`src/rtl/tdm_demux.sv`:
```
`default_nettype none
// ============================================================================
// Module   : tdm_demux
// Brief    : TDM link receiver. Locks to the frame-sync marker and splits each
//            serial frame into N_CH parallel W-bit channels, MSB first.
// Revision : 1.0 - initial release
// ============================================================================
module tdm_demux #(
    parameter int N_CH = 4,
    parameter int W    = 8
) (
    input  logic                clk,
    input  logic                rst_n,
    input  logic                en,
    input  logic                din,
    input  logic                sync,
    output logic [N_CH*W-1:0]   ch_data,
    output logic                frame_valid,
    output logic                sync_err,
    output logic                locked
);

    localparam int             c_F    = N_CH * W;
    localparam int             c_CW   = (c_F > 1) ? $clog2(c_F) : 1;
    localparam logic [c_CW-1:0] c_LAST = c_CW'(c_F - 1);
    localparam logic [c_CW-1:0] c_ONE  = c_CW'(1);

    localparam logic [0:0] S_HUNT = 1'b0;
    localparam logic [0:0] S_RECV = 1'b1;

    logic [0:0]       r_state;
    logic [c_CW-1:0]  r_cnt;
    logic [c_F-1:0]   r_buf;
    logic [c_F-1:0]   r_ch_data;
    logic             r_frame_valid;
    logic             r_sync_err;
    logic             r_locked;

    logic [c_F-1:0]   w_full;
    logic [c_F-1:0]   w_mapped;

    // r_buf is indexed by arrival order; the bit being sampled now completes it.
    always_comb begin
        w_full        = r_buf;
        w_full[c_F-1] = din;
    end

    // Arrival bit k*W+b is bit b (from the MSB) of channel k.
    for (genvar k = 0; k < N_CH; k++) begin : g_chan
        for (genvar b = 0; b < W; b++) begin : g_bit
            assign w_mapped[k*W + W - 1 - b] = w_full[k*W + b];
        end
    end

    always_ff @(posedge clk or negedge rst_n) begin
        if (!rst_n) begin
            r_state       <= S_HUNT;
            r_cnt         <= '0;
            r_buf         <= '0;
            r_ch_data     <= '0;
            r_frame_valid <= 1'b0;
            r_sync_err    <= 1'b0;
            r_locked      <= 1'b0;
        end else begin
            r_frame_valid <= 1'b0;
            r_sync_err    <= 1'b0;
            if (en) begin
                case (r_state)
                    S_HUNT: begin
                        if (sync) begin
                            r_buf[0] <= din;
                            r_cnt    <= c_ONE;
                            r_state  <= S_RECV;
                        end
                    end
                    S_RECV: begin
                        if ((r_cnt == '0) && !sync) begin
                            r_sync_err <= 1'b1;
                            r_locked   <= 1'b0;
                            r_state    <= S_HUNT;
                        end else if ((r_cnt != '0) && sync) begin
                            // Early marker restarts the frame on this bit.
                            r_sync_err <= 1'b1;
                            r_locked   <= 1'b0;
                            r_buf[0]   <= din;
                            r_cnt      <= c_ONE;
                        end else begin
                            r_buf[r_cnt] <= din;
                            if (r_cnt == c_LAST) begin
                                r_cnt         <= '0;
                                r_ch_data     <= w_mapped;
                                r_frame_valid <= 1'b1;
                                r_locked      <= 1'b1;
                            end else begin
                                r_cnt <= r_cnt + c_ONE;
                            end
                        end
                    end
                    default: begin
                        r_state <= S_HUNT;
                        r_cnt   <= '0;
                    end
                endcase
            end
        end
    end

    assign ch_data     = r_ch_data;
    assign frame_valid = r_frame_valid;
    assign sync_err    = r_sync_err;
    assign locked      = r_locked;

endmodule
`default_nettype wire

```
`config.mk`:
```
export PLATFORM = ihp-sg13g2
export DESIGN_NAME = tdm_demux
export DESIGN_NICKNAME = d
export VERILOG_FILES = /design/src/rtl/tdm_demux.sv
export SDC_FILE = /design/constraint.sdc
export NUM_CORES = 1
export LEC_CHECK = 0
export ABC_AREA = 0
export BUFFER_PORTS_ARGS = -buffer_cell sg13g2_buf_2
export CAP_MARGIN = 30
export CORE_ASPECT_RATIO = 0.7
export CORE_MARGIN = 18
export CORE_UTILIZATION = 61
export DETAILED_ROUTE_END_ITERATION = 12
export PLACE_DENSITY = 0.94
export REMOVE_ABC_BUFFERS = 1
export SYNTH_ARGS = -nofsm -noshare
export SYNTH_HDL_FRONTEND = slang
export SYNTH_SLANG_ARGS = --single-unit
```
`constraint.sdc`:
```
create_clock -name clk -period 2.89 [get_ports clk]
set_input_delay 0.289 -clock clk [delete_from_list [all_inputs] [get_ports clk]]
set_output_delay 0.289 -clock clk [all_outputs]
set_load 0.1 [all_outputs]
```
==> metrics, run 1 <==
Setup Buffers After CTS 0; Mapped Cells 238; clock root buffer buf_4; f_max 0.5941 GHz; mapped cell area 0.005614 mm^2; R2R cell count 6; leakage power 0.1815 uW; Post-DP Area 0.005997 mm^2; crit-path leading delay family simple AND/OR/NAND/NOR gates; Worst path max stage delay 260 ps; FF-to-FF Start r_state; core box area 0.008637 mm^2; crit path kind reg2reg; Sinks on Clock Net 72; Slew Viols, Final 0; die height 116.3 um; VDD IR max 3.395 mV; status finished with violations; ant diodes 0; DR vias/cell 6.089; worst-margin pin slew 361.7 ps; clock buffer depth 2; Critical Path RT 3100 ps; register area share after synthesis 0.6283; Tot Pwr 2450 uW; GRT Overall Usage 0.07246; number of cells on the critical path 6; CTS H-tree depth 4; Hold Buf Count CTS 0; Initial Util 0.6500; Yosys warning total 1; relative slew slack 0.8558; clock buffer count from CTS 17; Die Span X 150.7 um; CTS resizes 0; Syn Area/Cell 23.59 um^2; Ports 40; post-synthesis register bit count 72; Area Growth Syn to Fin 14.58%; largest net degree at the start of global routing 17; Crit-path slowest cell dfrbpq_1; # port buffers 39; Post-DP HPWL 6641 um; vias in the first global route 2,189; Fin Setup TNS 0 ps; final instance area 0.006432 mm^2; Tmin final 1683 ps; DRC 0; worst hold margin 173.9 ps; routed via count 1,918; Final ANT Viol Nets 0; first-pass GRT wire length 14,110 um; Hold WC Path Type in2async; Tcrit/Tclk final 0.5825; clock transition at the registers of the reported paths 30 ps; synth unique cells 26; initial antenna violation count 0; critical path startpoint category register; CTS tree done; cell row count 20; final WL 8740 um; GPL Wtd Cong 0.4826; Tap Count 0; worst-path cell chain nand4_1, or2_1, nor2_2, buf_1, buf_1, mux2_2; Die ar. 0.01752 mm^2; Avg WL per Cell 27.75 um; worst setup path startpoint r_state; Crit path arrival time 1900 ps; PwrDens 381.0 mW/mm^2; Hold Fails Final Rpt 0; endpoint type of the worst setup path register; Clock Latency Late Sink 330 ps; grt total ovfl 0; # nets final 314; DR pass1 iterations 4; RSZ-0062 raised after global routing false; max-fanout violation count 1; Worst Skew 2.681 ps; maxcap violations 0; violated checks max-fanout violations; DRT iter0 DRCs 151; CP bufs+invs 2; crit path max fanout 8; Final setup viols 0; share of cells above drive strength 1 0.1937; Top cell by count, worst path buf_1
==> path summary, 6_finish.rpt <==
| kind | end | slack (ps) |
|---|---|---|
| worst max register to register | ch_data[14] | 1210 |
| worst min register to register | locked | 300 |
| worst max-delay path | ch_data[14] | 1210 |
| worst min-delay path | ch_data[22] | 170 |
| min in group clk | r_buf[26] | 230 |
| max in group asynchronous | r_buf[22] | 2000 |
==> cell families after synthesis <==
family,after synthesis,synth area share
compound gates,9,0.01647
buf+inv,17,0.03200
flops,72,0.6283
simple gates,73,0.1083
mux,63,0.2046
xor+xnor,4,0.01034
==> metal layers <==
metal | vias to the layer above | wire length [um] | track usage
Metal1 | 1025 | - | -
Metal2 | 867 | 4262 | 0.1615
Metal3 | 24 | 4318 | 0.1295
Metal4 | 2 | 155 | 0.001526
Metal5 | - | 4 | 0
==> where the power goes <==
group          switching (uW)  total (uW)  internal, uW
registers                45.1        1530          1480
clock network             259         684           425
logic                     146         239          92.7
==> through the flow <==
step | util | cells | setup slack [ps]
floorplan | - | 226 | 1277
finish | 0.7447 | 315 | 1207
detailed placement | 0.6943 | 290 | 1078
CTS | 0.7447 | 315 | 1209
global route | 0.7447 | 315 | 1075
global placement | 0.6943 | 290 | 1136
==> sequential cells by signal (all words and copies together), names as in the netlist <==
name / flops
r_cnt: 5
sync_err: 1
ch_data: 32
frame_valid: 1
locked: 1
r_buf: 31
r_state: 1
==> layout by cell type, fill, tap and decap left out, types with 2 or more instances in the layout <==
master	n
xnor2_1	3
buf_1	25
a21o_1	2
nand3_1	6
nand4_1	3
mux2_2	3
buf_8	16
inv_1	13
nand2_1	19
nor2_1	24
mux2_1	60
nor3_1	7
a22oi_1	2
buf_2	39
and2_1	3
or2_1	2
nor2b_1	2
o21ai_1	2
nor4_1	2
a21oi_1	3
dfrbpq_1	72
==> Yosys cell counts <==
cell type,n,area (um^2)
a21o_1,2,25.40
a21oi_1,3,27.22
a22oi_1,2,21.70
and2_1,3,27.22
and3_1,1,12.70
buf_1,8,58.06
buf_8,4,94.35
dfrbpq_1,72,3527
inv_1,5,27.22
mux2_1,60,1089
mux2_2,3,59.88
nand2_1,19,137.9
nand2b_1,1,9.072
nand3_1,6,54.43
nand3b_1,1,12.70
nand4_1,3,32.66
nor2_1,24,174.2
nor2_2,1,10.89
nor2b_1,2,18.14
nor3_1,7,63.50
nor4_1,2,21.77
o21ai_1,2,18.14
or2_1,2,18.14
or3_2,1,14.52
xnor2_1,3,43.55
xor2_1,1,14.52
==> layout make-up <==
type	count	area (um^2)
fill	351	2205
sequential	72	3527
clock buffer	17	391.9
timing repair buffer	64	535.2
inverter	5	27.22
multi-input combinational	149	1907
clock inverter	8	43.55
(Power assumes the default switching activity.)
==> run 2: changes to the inputs <==
--- a/config.mk
+++ b/config.mk
@@ -5,14 +5,14 @@
 export SDC_FILE = /design/constraint.sdc
 export NUM_CORES = 1
 export LEC_CHECK = 0
-export ABC_AREA = 0
+export ABC_AREA = 1
 export BUFFER_PORTS_ARGS = -buffer_cell sg13g2_buf_2
 export CAP_MARGIN = 30
 export CORE_ASPECT_RATIO = 0.7
 export CORE_MARGIN = 18
-export CORE_UTILIZATION = 61
+export CORE_UTILIZATION = 57
 export DETAILED_ROUTE_END_ITERATION = 12
-export PLACE_DENSITY = 0.94
+export PLACE_DENSITY = 0.89
 export REMOVE_ABC_BUFFERS = 1
 export SYNTH_ARGS = -nofsm -noshare
 export SYNTH_HDL_FRONTEND = slang
==> constraint.sdc (replaced) <==
create_clock -name clk -period 1.6 [get_ports clk]
set_input_delay 0.16 -clock clk [delete_from_list [all_inputs] [get_ports clk]]
set_output_delay 0.16 -clock clk [all_outputs]
set_load 0.1 [all_outputs]
==> run 2 against run 1 <==
- final cell count increased by 26%
- critical path depth increased by 2
- flip-flop and latch count unchanged
- die area increased by 10%
- synthesized cell count increased by 29%
- hold slack got worse by 130 ps
- the flow still finishes with violations (max-fanout violations)
- count of clock-buffer cells in the layout unchanged
- wire length increased by 16%
- setup slack got worse by 1000 ps
- utilization decreased by 7.3 points
==> metrics, run 2 <==
routed via count 2,520 (was 1,918); Sinks on Clock Net 72 (unchanged); cell taking the most area after synthesis dfrbpq_1 (unchanged); Layout Utilization 0.6713 (was 0.7447); Critical Path RT 1810 ps (was 3100 ps); DRT iter0 DRCs 199 (was 151); DR pass1 iterations 4 (unchanged); Tap Count 0 (unchanged); grt total ovfl 0 (unchanged); Ports 40 (unchanged); crit-path leading delay family simple AND/OR/NAND/NOR gates (unchanged); Yosys warning total 1 (unchanged); Hold WC Path Type in2async (unchanged); Tcrit/Tclk final 0.8958 (was 0.5825); Area contributors post-synth dfrbpq_1, mux2_1, nand2_1 (was dfrbpq_1, mux2_1, nor2_1); Clock Latency Late Sink 330 ps (about the same); leakage power 0.2487 uW (was 0.1815 uW); post-synthesis register bit count 72 (unchanged); vias in the first global route 2,627 (was 2,189); max-fanout violation count 1 (unchanged); # port buffers 39 (unchanged); clock buffer depth 2 (unchanged); commonest cells after routing, fill and taps aside dfrbpq_1, nand2_1, buf_1 (was dfrbpq_1, mux2_1, buf_2); most common cell after layout, fill and taps aside dfrbpq_1 (unchanged); f_max 0.6977 GHz (was 0.5941 GHz); DR vias/cell 6.332 (was 6.089); Final setup viols 0 (unchanged); R2R cell count 8 (was 6); CTS resizes 0 (unchanged); share of cells above drive strength 1 0.1683 (was 0.1937); DRC 0 (unchanged); dpl ws 187.9 ps (was 1078 ps); CTS H-tree depth 4 (unchanged); Crit-path slowest cell dfrbpq_1 (unchanged); Post-DP Area 0.006354 mm^2 (was 0.005997 mm^2); Die Span X 158.4 um (was 150.7 um); FF-to-FF Start r_cnt[3] (was r_state); GRT Overall Usage 0.07706 (was 0.07246); clock buffer count from CTS 17 (unchanged); Inst Count DP 372 (was 290); VDD IR max 8.143 mV (was 3.395 mV); FILL cells 483 (was 351); GPL Wtd Cong 0.4925 (was 0.4826); Avg WL per Cell 25.46 um (was 27.75 um); largest net degree at the start of global routing 17 (unchanged); Post-DP HPWL 7513 um (was 6641 um); core box area 0.01014 mm^2 (was 0.008637 mm^2); status finished with violations (unchanged); worst-margin pin slew 544.4 ps (was 361.7 ps); fin worst setup slack 166.7 ps (was 1207 ps); dominant cell by count in the synthesized netlist dfrbpq_1 (unchanged); Slew Viols, Final 0 (unchanged); Final ANT Viol Nets 0 (unchanged); # nets final 397 (was 314); r2r setup slk 170 ps (was 1210 ps); clock transition at the registers of the reported paths 30 ps (about the same); CTS tree done (unchanged); CP bufs+invs 2 (unchanged); worst-path cell chain nor3_2, nand3_1, nand2_1, buf_1, buf_1, nand4_1, nand2_1, nand2_1 (was nand4_1, or2_1, nor2_2, buf_1, buf_1, mux2_2); Die ar. 0.01926 mm^2 (was 0.01752 mm^2); Area Growth Syn to Fin 13.94% (was 14.58%); Top cell by count, worst path nand2_1 (was buf_1); crit path kind reg2reg (unchanged); Hold Fails Final Rpt 0 (unchanged); Tot Pwr 4723 uW (was 2450 uW); synth unique cells 21 (was 26); Post-synth top cells dfrbpq_1, nand2_1, nand3_1, mux2_1, nand4_1 (was dfrbpq_1, mux2_1, nor2_1, nand2_1, buf_1); final instance area 0.006806 mm^2 (was 0.006432 mm^2); ant diodes 0 (unchanged); initial antenna violation count 0 (unchanged); register area share after synthesis 0.5905 (was 0.6283); mapped cell area 0.005973 mm^2 (was 0.005614 mm^2); relative slew slack 0.7829 (was 0.8558); Crit path arrival time 1650 ps (was 1900 ps); violated checks max-fanout violations (unchanged); Worst path max stage delay 250 ps (was 260 ps); maxcap violations 0 (unchanged); Tmin final 1433 ps (was 1683 ps); clock root buffer buf_4 (unchanged); RSZ-0062 raised after global routing false (unchanged); crit path max fanout 8 (unchanged); PwrDens 694.0 mW/mm^2 (was 381.0 mW/mm^2); Syn Area/Cell 19.46 um^2 (was 23.59 um^2); cell row count 22 (was 20); final WL 10,130 um (was 8740 um); Yosys top cell area share 0.5905 (was 0.6283); Worst Skew 5.712 ps (was 2.681 ps); Mapped Cells 307 (was 238); endpoint type of the worst setup path register (unchanged); critical path startpoint category register (unchanged); Finished Layout Cells 398 (was 315); first-pass GRT wire length 16,320 um (was 14,110 um); max reg flops 32 (unchanged); reg-to-reg endpoint r_buf[20] (was ch_data[14]); die height 121.6 um (was 116.3 um); Initial Util 0.5891 (was 0.6500); Post-synth top flop dfrbpq_1 (unchanged)
-- run 2: cell types whose count changed in the layout (fill, tap and decap cells not counted), moves of 3 or more --
cell / previous run / this run
nand2_1: 19 / 69
nand3_1: 6 / 34
xnor2_1: 3 / 0
mux2_2: 3 / 0
inv_1: 13 / 20
buf_1: 25 / 42
mux2_1: 60 / 31
nand4_1: 3 / 30
and2_1: 3 / 0
nor2_1: 24 / 8
nor2b_2: 0 / 3
o21ai_1: 2 / 10
-- run 2: repair_timing --
action / CTS / global route
setup buffers: 0 / 0
endpoints found under the hold margin: 1 / 0
hold buffers: 1 / 0
-- run 2: worst max path at each step --
| stage | to | cells after the start | from | slack (ps) |
|---|---|---|---|---|
| 5_1_grt | r_buf[22] | 8 | r_cnt[3] | 20 |
| 6_report | r_buf[20] | 8 | r_cnt[3] | 170 |
| 2_1_floorplan | ch_data[0] | 6 | r_cnt[0] | -400 |
| 4_1_cts | r_buf[20] | 8 | r_cnt[3] | 180 |
| 3_5_place_dp | r_buf[20] | 8 | r_cnt[3] | 190 |
| 3_3_place_gp | r_buf[22] | 8 | r_cnt[3] | 220 |
-- run 2: kinds of logic after synthesis --
family,Yosys count,synth area share
AND/OR/NAND/NOR,159,0.2327
flip-flops,72,0.5905
multiplexers,31,0.09417
buffers and inverters,31,0.06136
AO/OA/AOI/OAI,14,0.02126
-- run 2: report_power, final --
part | internal, uW | total (uW) | switching [uW]
Clock | 767 | 1240 | 474
Combinational | 189 | 649 | 459
Sequential | 2730 | 2830 | 103
Total | 3690 | 4720 | 1040
-- run 2: final cells by class --
cell class / instances / area [um^2] / share of cell area
multi-input cells: 204 / 2079 / 0.3055
repair buffers: 83 / 684.0 / 0.1005
clock buffers: 17 / 391.9 / 0.05758
clock inverters: 8 / 43.55 / 0.006398
flip-flops and latches: 72 / 3527 / 0.5183
inverters: 14 / 79.83 / 0.01173
-- run 2: through the flow --
stage / TNS [ps] / hold WS [ps]
finish: 0 / 43.98
global route: 0 / 24.38
CTS: 0 / 40.34
detailed placement: 0 / 284.5
global placement: 0 / 279.2
floorplan: -13270 / 233.8
-- run 2: layer usage --
layer / up-vias / GRT usage / wire, um
Metal1: 1302 / - / -
Metal5: - / 0 / 34
Metal4: 2 / 0.004617 / 517
Metal3: 93 / 0.1297 / 4909
Metal2: 1123 / 0.1803 / 4673
==> run 3: changes to the inputs <==
--- a/config.mk
+++ b/config.mk
@@ -10,9 +10,9 @@
 export CAP_MARGIN = 30
 export CORE_ASPECT_RATIO = 0.7
 export CORE_MARGIN = 18
-export CORE_UTILIZATION = 57
+export CORE_UTILIZATION = 25
 export DETAILED_ROUTE_END_ITERATION = 12
-export PLACE_DENSITY = 0.89
+export PLACE_DENSITY = 0.49
 export REMOVE_ABC_BUFFERS = 1
 export SYNTH_ARGS = -nofsm -noshare
 export SYNTH_HDL_FRONTEND = slang
==> run 3 against run 2 <==
- the flow still finishes with violations (max-fanout violations)
- critical path depth is 1 higher
- combinational power is 6.9% higher
- non-clock buffer count is 8 higher
- critical path type unchanged
- wire length is 11% higher
- power is 19% higher
- hold slack better by 4.8 ps
- cell area is 6.9% higher
- clock skew is 6.8 ps higher
- flip-flop and latch count stayed put
- fmax is 7.7% higher
- sequential power hardly changed
- global-route usage is 3.4 points lower
==> metrics, run 3 (same netlist as run 2, synthesis figures left out) <==
status finished with violations (unchanged); violated checks max-fanout violations (unchanged); clock transition at the registers of the reported paths 30 ps (about the same); f_max 0.7514 GHz (was 0.6977 GHz); VDD IR max 14.84 mV (was 8.143 mV); final WL 11,230 um (was 10,130 um); worst-margin pin slew 474.0 ps (was 544.4 ps); leakage power 1.020 uW (was 0.2487 uW); Routed Metal2 length 5046 um (was 4673 um); P_int 4454 uW (was 3687 uW); critical path startpoint category register (unchanged); CTS H-tree depth 4 (unchanged); # nets final 405 (was 397); crit path kind reg2reg (unchanged); R2R cell count 9 (was 8); endpoint type of the worst setup path register (unchanged); switch share 0.2099 (was 0.2193); initial antenna violation count 0 (unchanged); Clock Latency Late Sink 300 ps (was 330 ps); Tot Pwr 5638 uW (was 4723 uW); PwrDens 775.1 mW/mm^2 (was 694.0 mW/mm^2); Die Span X 220.7 um (was 158.4 um); combinational power share 0.123 (was 0.137); # port buffers 39 (unchanged); DRT iter0 DRCs 96 (was 199); ant diodes 0 (unchanged); DR pass1 iterations 4 (unchanged); clock buffer count from CTS 17 (unchanged); fin worst setup slack 269.2 ps (was 166.7 ps); Hold Buf Count CTS 0 (was 1); final instance area 0.007274 mm^2 (was 0.006806 mm^2); crit path max fanout 8 (unchanged); Top Layer Used Metal4 (was Metal5); CTS tree done (unchanged); grt total ovfl 0 (unchanged); dpl ws 237.1 ps (was 187.9 ps); Hold Fails Final Rpt 0 (unchanged); Hold WC Path Type in2reg (was in2async); Tcrit/Tclk final 0.8317 (was 0.8958); sequential share of power 0.501 (was 0.600); maxcap violations 0 (unchanged); Fin Setup TNS 0 ps (unchanged); Metal4 Routed Length 73 um (was 517 um); worst hold margin 48.76 ps (was 43.98 ps); Die ar. 0.03649 mm^2 (was 0.01926 mm^2); Crit path arrival time 1490 ps (was 1650 ps); Avg WL per Cell 27.65 um (was 25.46 um); relative slew slack 0.8110 (was 0.7829); Metal3 routed WL 6107 um (was 4909 um); largest net degree at the start of global routing 17 (unchanged); DRC 0 (unchanged); r2r setup slk 270 ps (was 170 ps); Tmin final 1331 ps (was 1433 ps); Tap Count 0 (unchanged); DR vias/cell 6.049 (was 6.332); Slew Viols, Final 0 (unchanged); Final setup viols 0 (unchanged); first-pass GRT wire length 17,420 um (was 16,320 um); Post-DP HPWL 8636 um (was 7513 um); CP Capture Point r_buf[16] (was r_buf[20]); Area Growth Syn to Fin 21.78% (was 13.94%); die height 165.3 um (was 121.6 um); cell row count 33 (was 22); clock buffer depth 2 (unchanged); Critical Path RT 1760 ps (was 1810 ps); clock root buffer buf_8 (was buf_4); Worst Skew 12.47 ps (was 5.712 ps); Setup Buffers After CTS 0 (unchanged); vias in the first global route 2,691 (was 2,627); routed via count 2,456 (was 2,520); Clock Power Share 0.375 (was 0.263); most common cell after layout, fill and taps aside dfrbpq_1 (unchanged); max reg flops 32 (unchanged); CTS resizes 0 (unchanged); GRT Overall Usage 0.04331 (was 0.07706); Initial Util 0.2598 (was 0.5891); reg-to-reg endpoint r_buf[16] (was r_buf[20]); Final ANT Viol Nets 0 (unchanged); RSZ-0062 raised after global routing false (unchanged); FF-to-FF Start r_cnt[0] (was r_cnt[3]); Sinks on Clock Net 72 (unchanged); core box area 0.02299 mm^2 (was 0.01014 mm^2); Ports 40 (unchanged); sw power 1184 uW (was 1036 uW); Post-DP Area 0.006481 mm^2 (was 0.006354 mm^2); share of cells above drive strength 1 0.1823 (was 0.1683); max-fanout violation count 1 (unchanged); GPL Wtd Cong 0.4700 (was 0.4925); worst setup path startpoint r_cnt[0] (was r_cnt[3]); commonest cells after routing, fill and taps aside dfrbpq_1, nand2_1, buf_1 (unchanged)
run 3: changes by cell type in the layout (fill, tap and decap cells not counted), sizes merged:
cell         change
dlygate4sd3      -1
buf              +9
run 3: power groups by stage:
stage | Combinational, uW | Clock, uW | Sequential [uW]
after floorplan | 382 | 0 | 2840
after global placement | 686 | 0 | 2850
after detailed placement | 685 | 0 | 2850
after CTS | 689 | 2160 | 2830
after global routing | 771 | 2240 | 2850
final | 694 | 2120 | 2830
run 3: metrics by stage:
stage	cells	util
after global placement	381	0.2819
final	406	0.3164
after detailed placement	381	0.2819
after floorplan	290	-
after CTS	406	0.3164
after global routing	406	0.3164
run 3: layout make-up:
class	count	area [um^2]
clock buffer	17	749.3
clock inverter	8	43.55
fill	1530	15720
inverter	14	79.83
multi-input combinational	204	2079
sequential	72	3527
timing repair buffer	91	794.7
run 3: worst max-delay path, stage by stage, from the launching register on:
cell	delay (ps)
dfrbpq_1	190
nor2_1	110
buf_1	160
nand3_1	110
nand2_1	80
buf_2	130
buf_1	170
nand4_1	120
nand2_1	60
nand2_1	70
run 3: worst min path at each step:
stage,slack (ps),endpoint,depth (start not counted),startpoint
6_report,50,r_state,2,en
5_1_grt,40,r_state,2,en
4_1_cts,20,r_state,2,en
3_5_place_dp,290,ch_data[24],2,ch_data[24]
3_3_place_gp,280,ch_data[24],2,ch_data[24]
2_1_floorplan,230,r_state,1,en
run 3: layer usage:
metal / track usage / vias to the layer above
Metal2: 0.08593 / 1114
Metal4: 0 / 0
Metal1: - / 1316
Metal5: 0 / -
Metal3: 0.08656 / 26
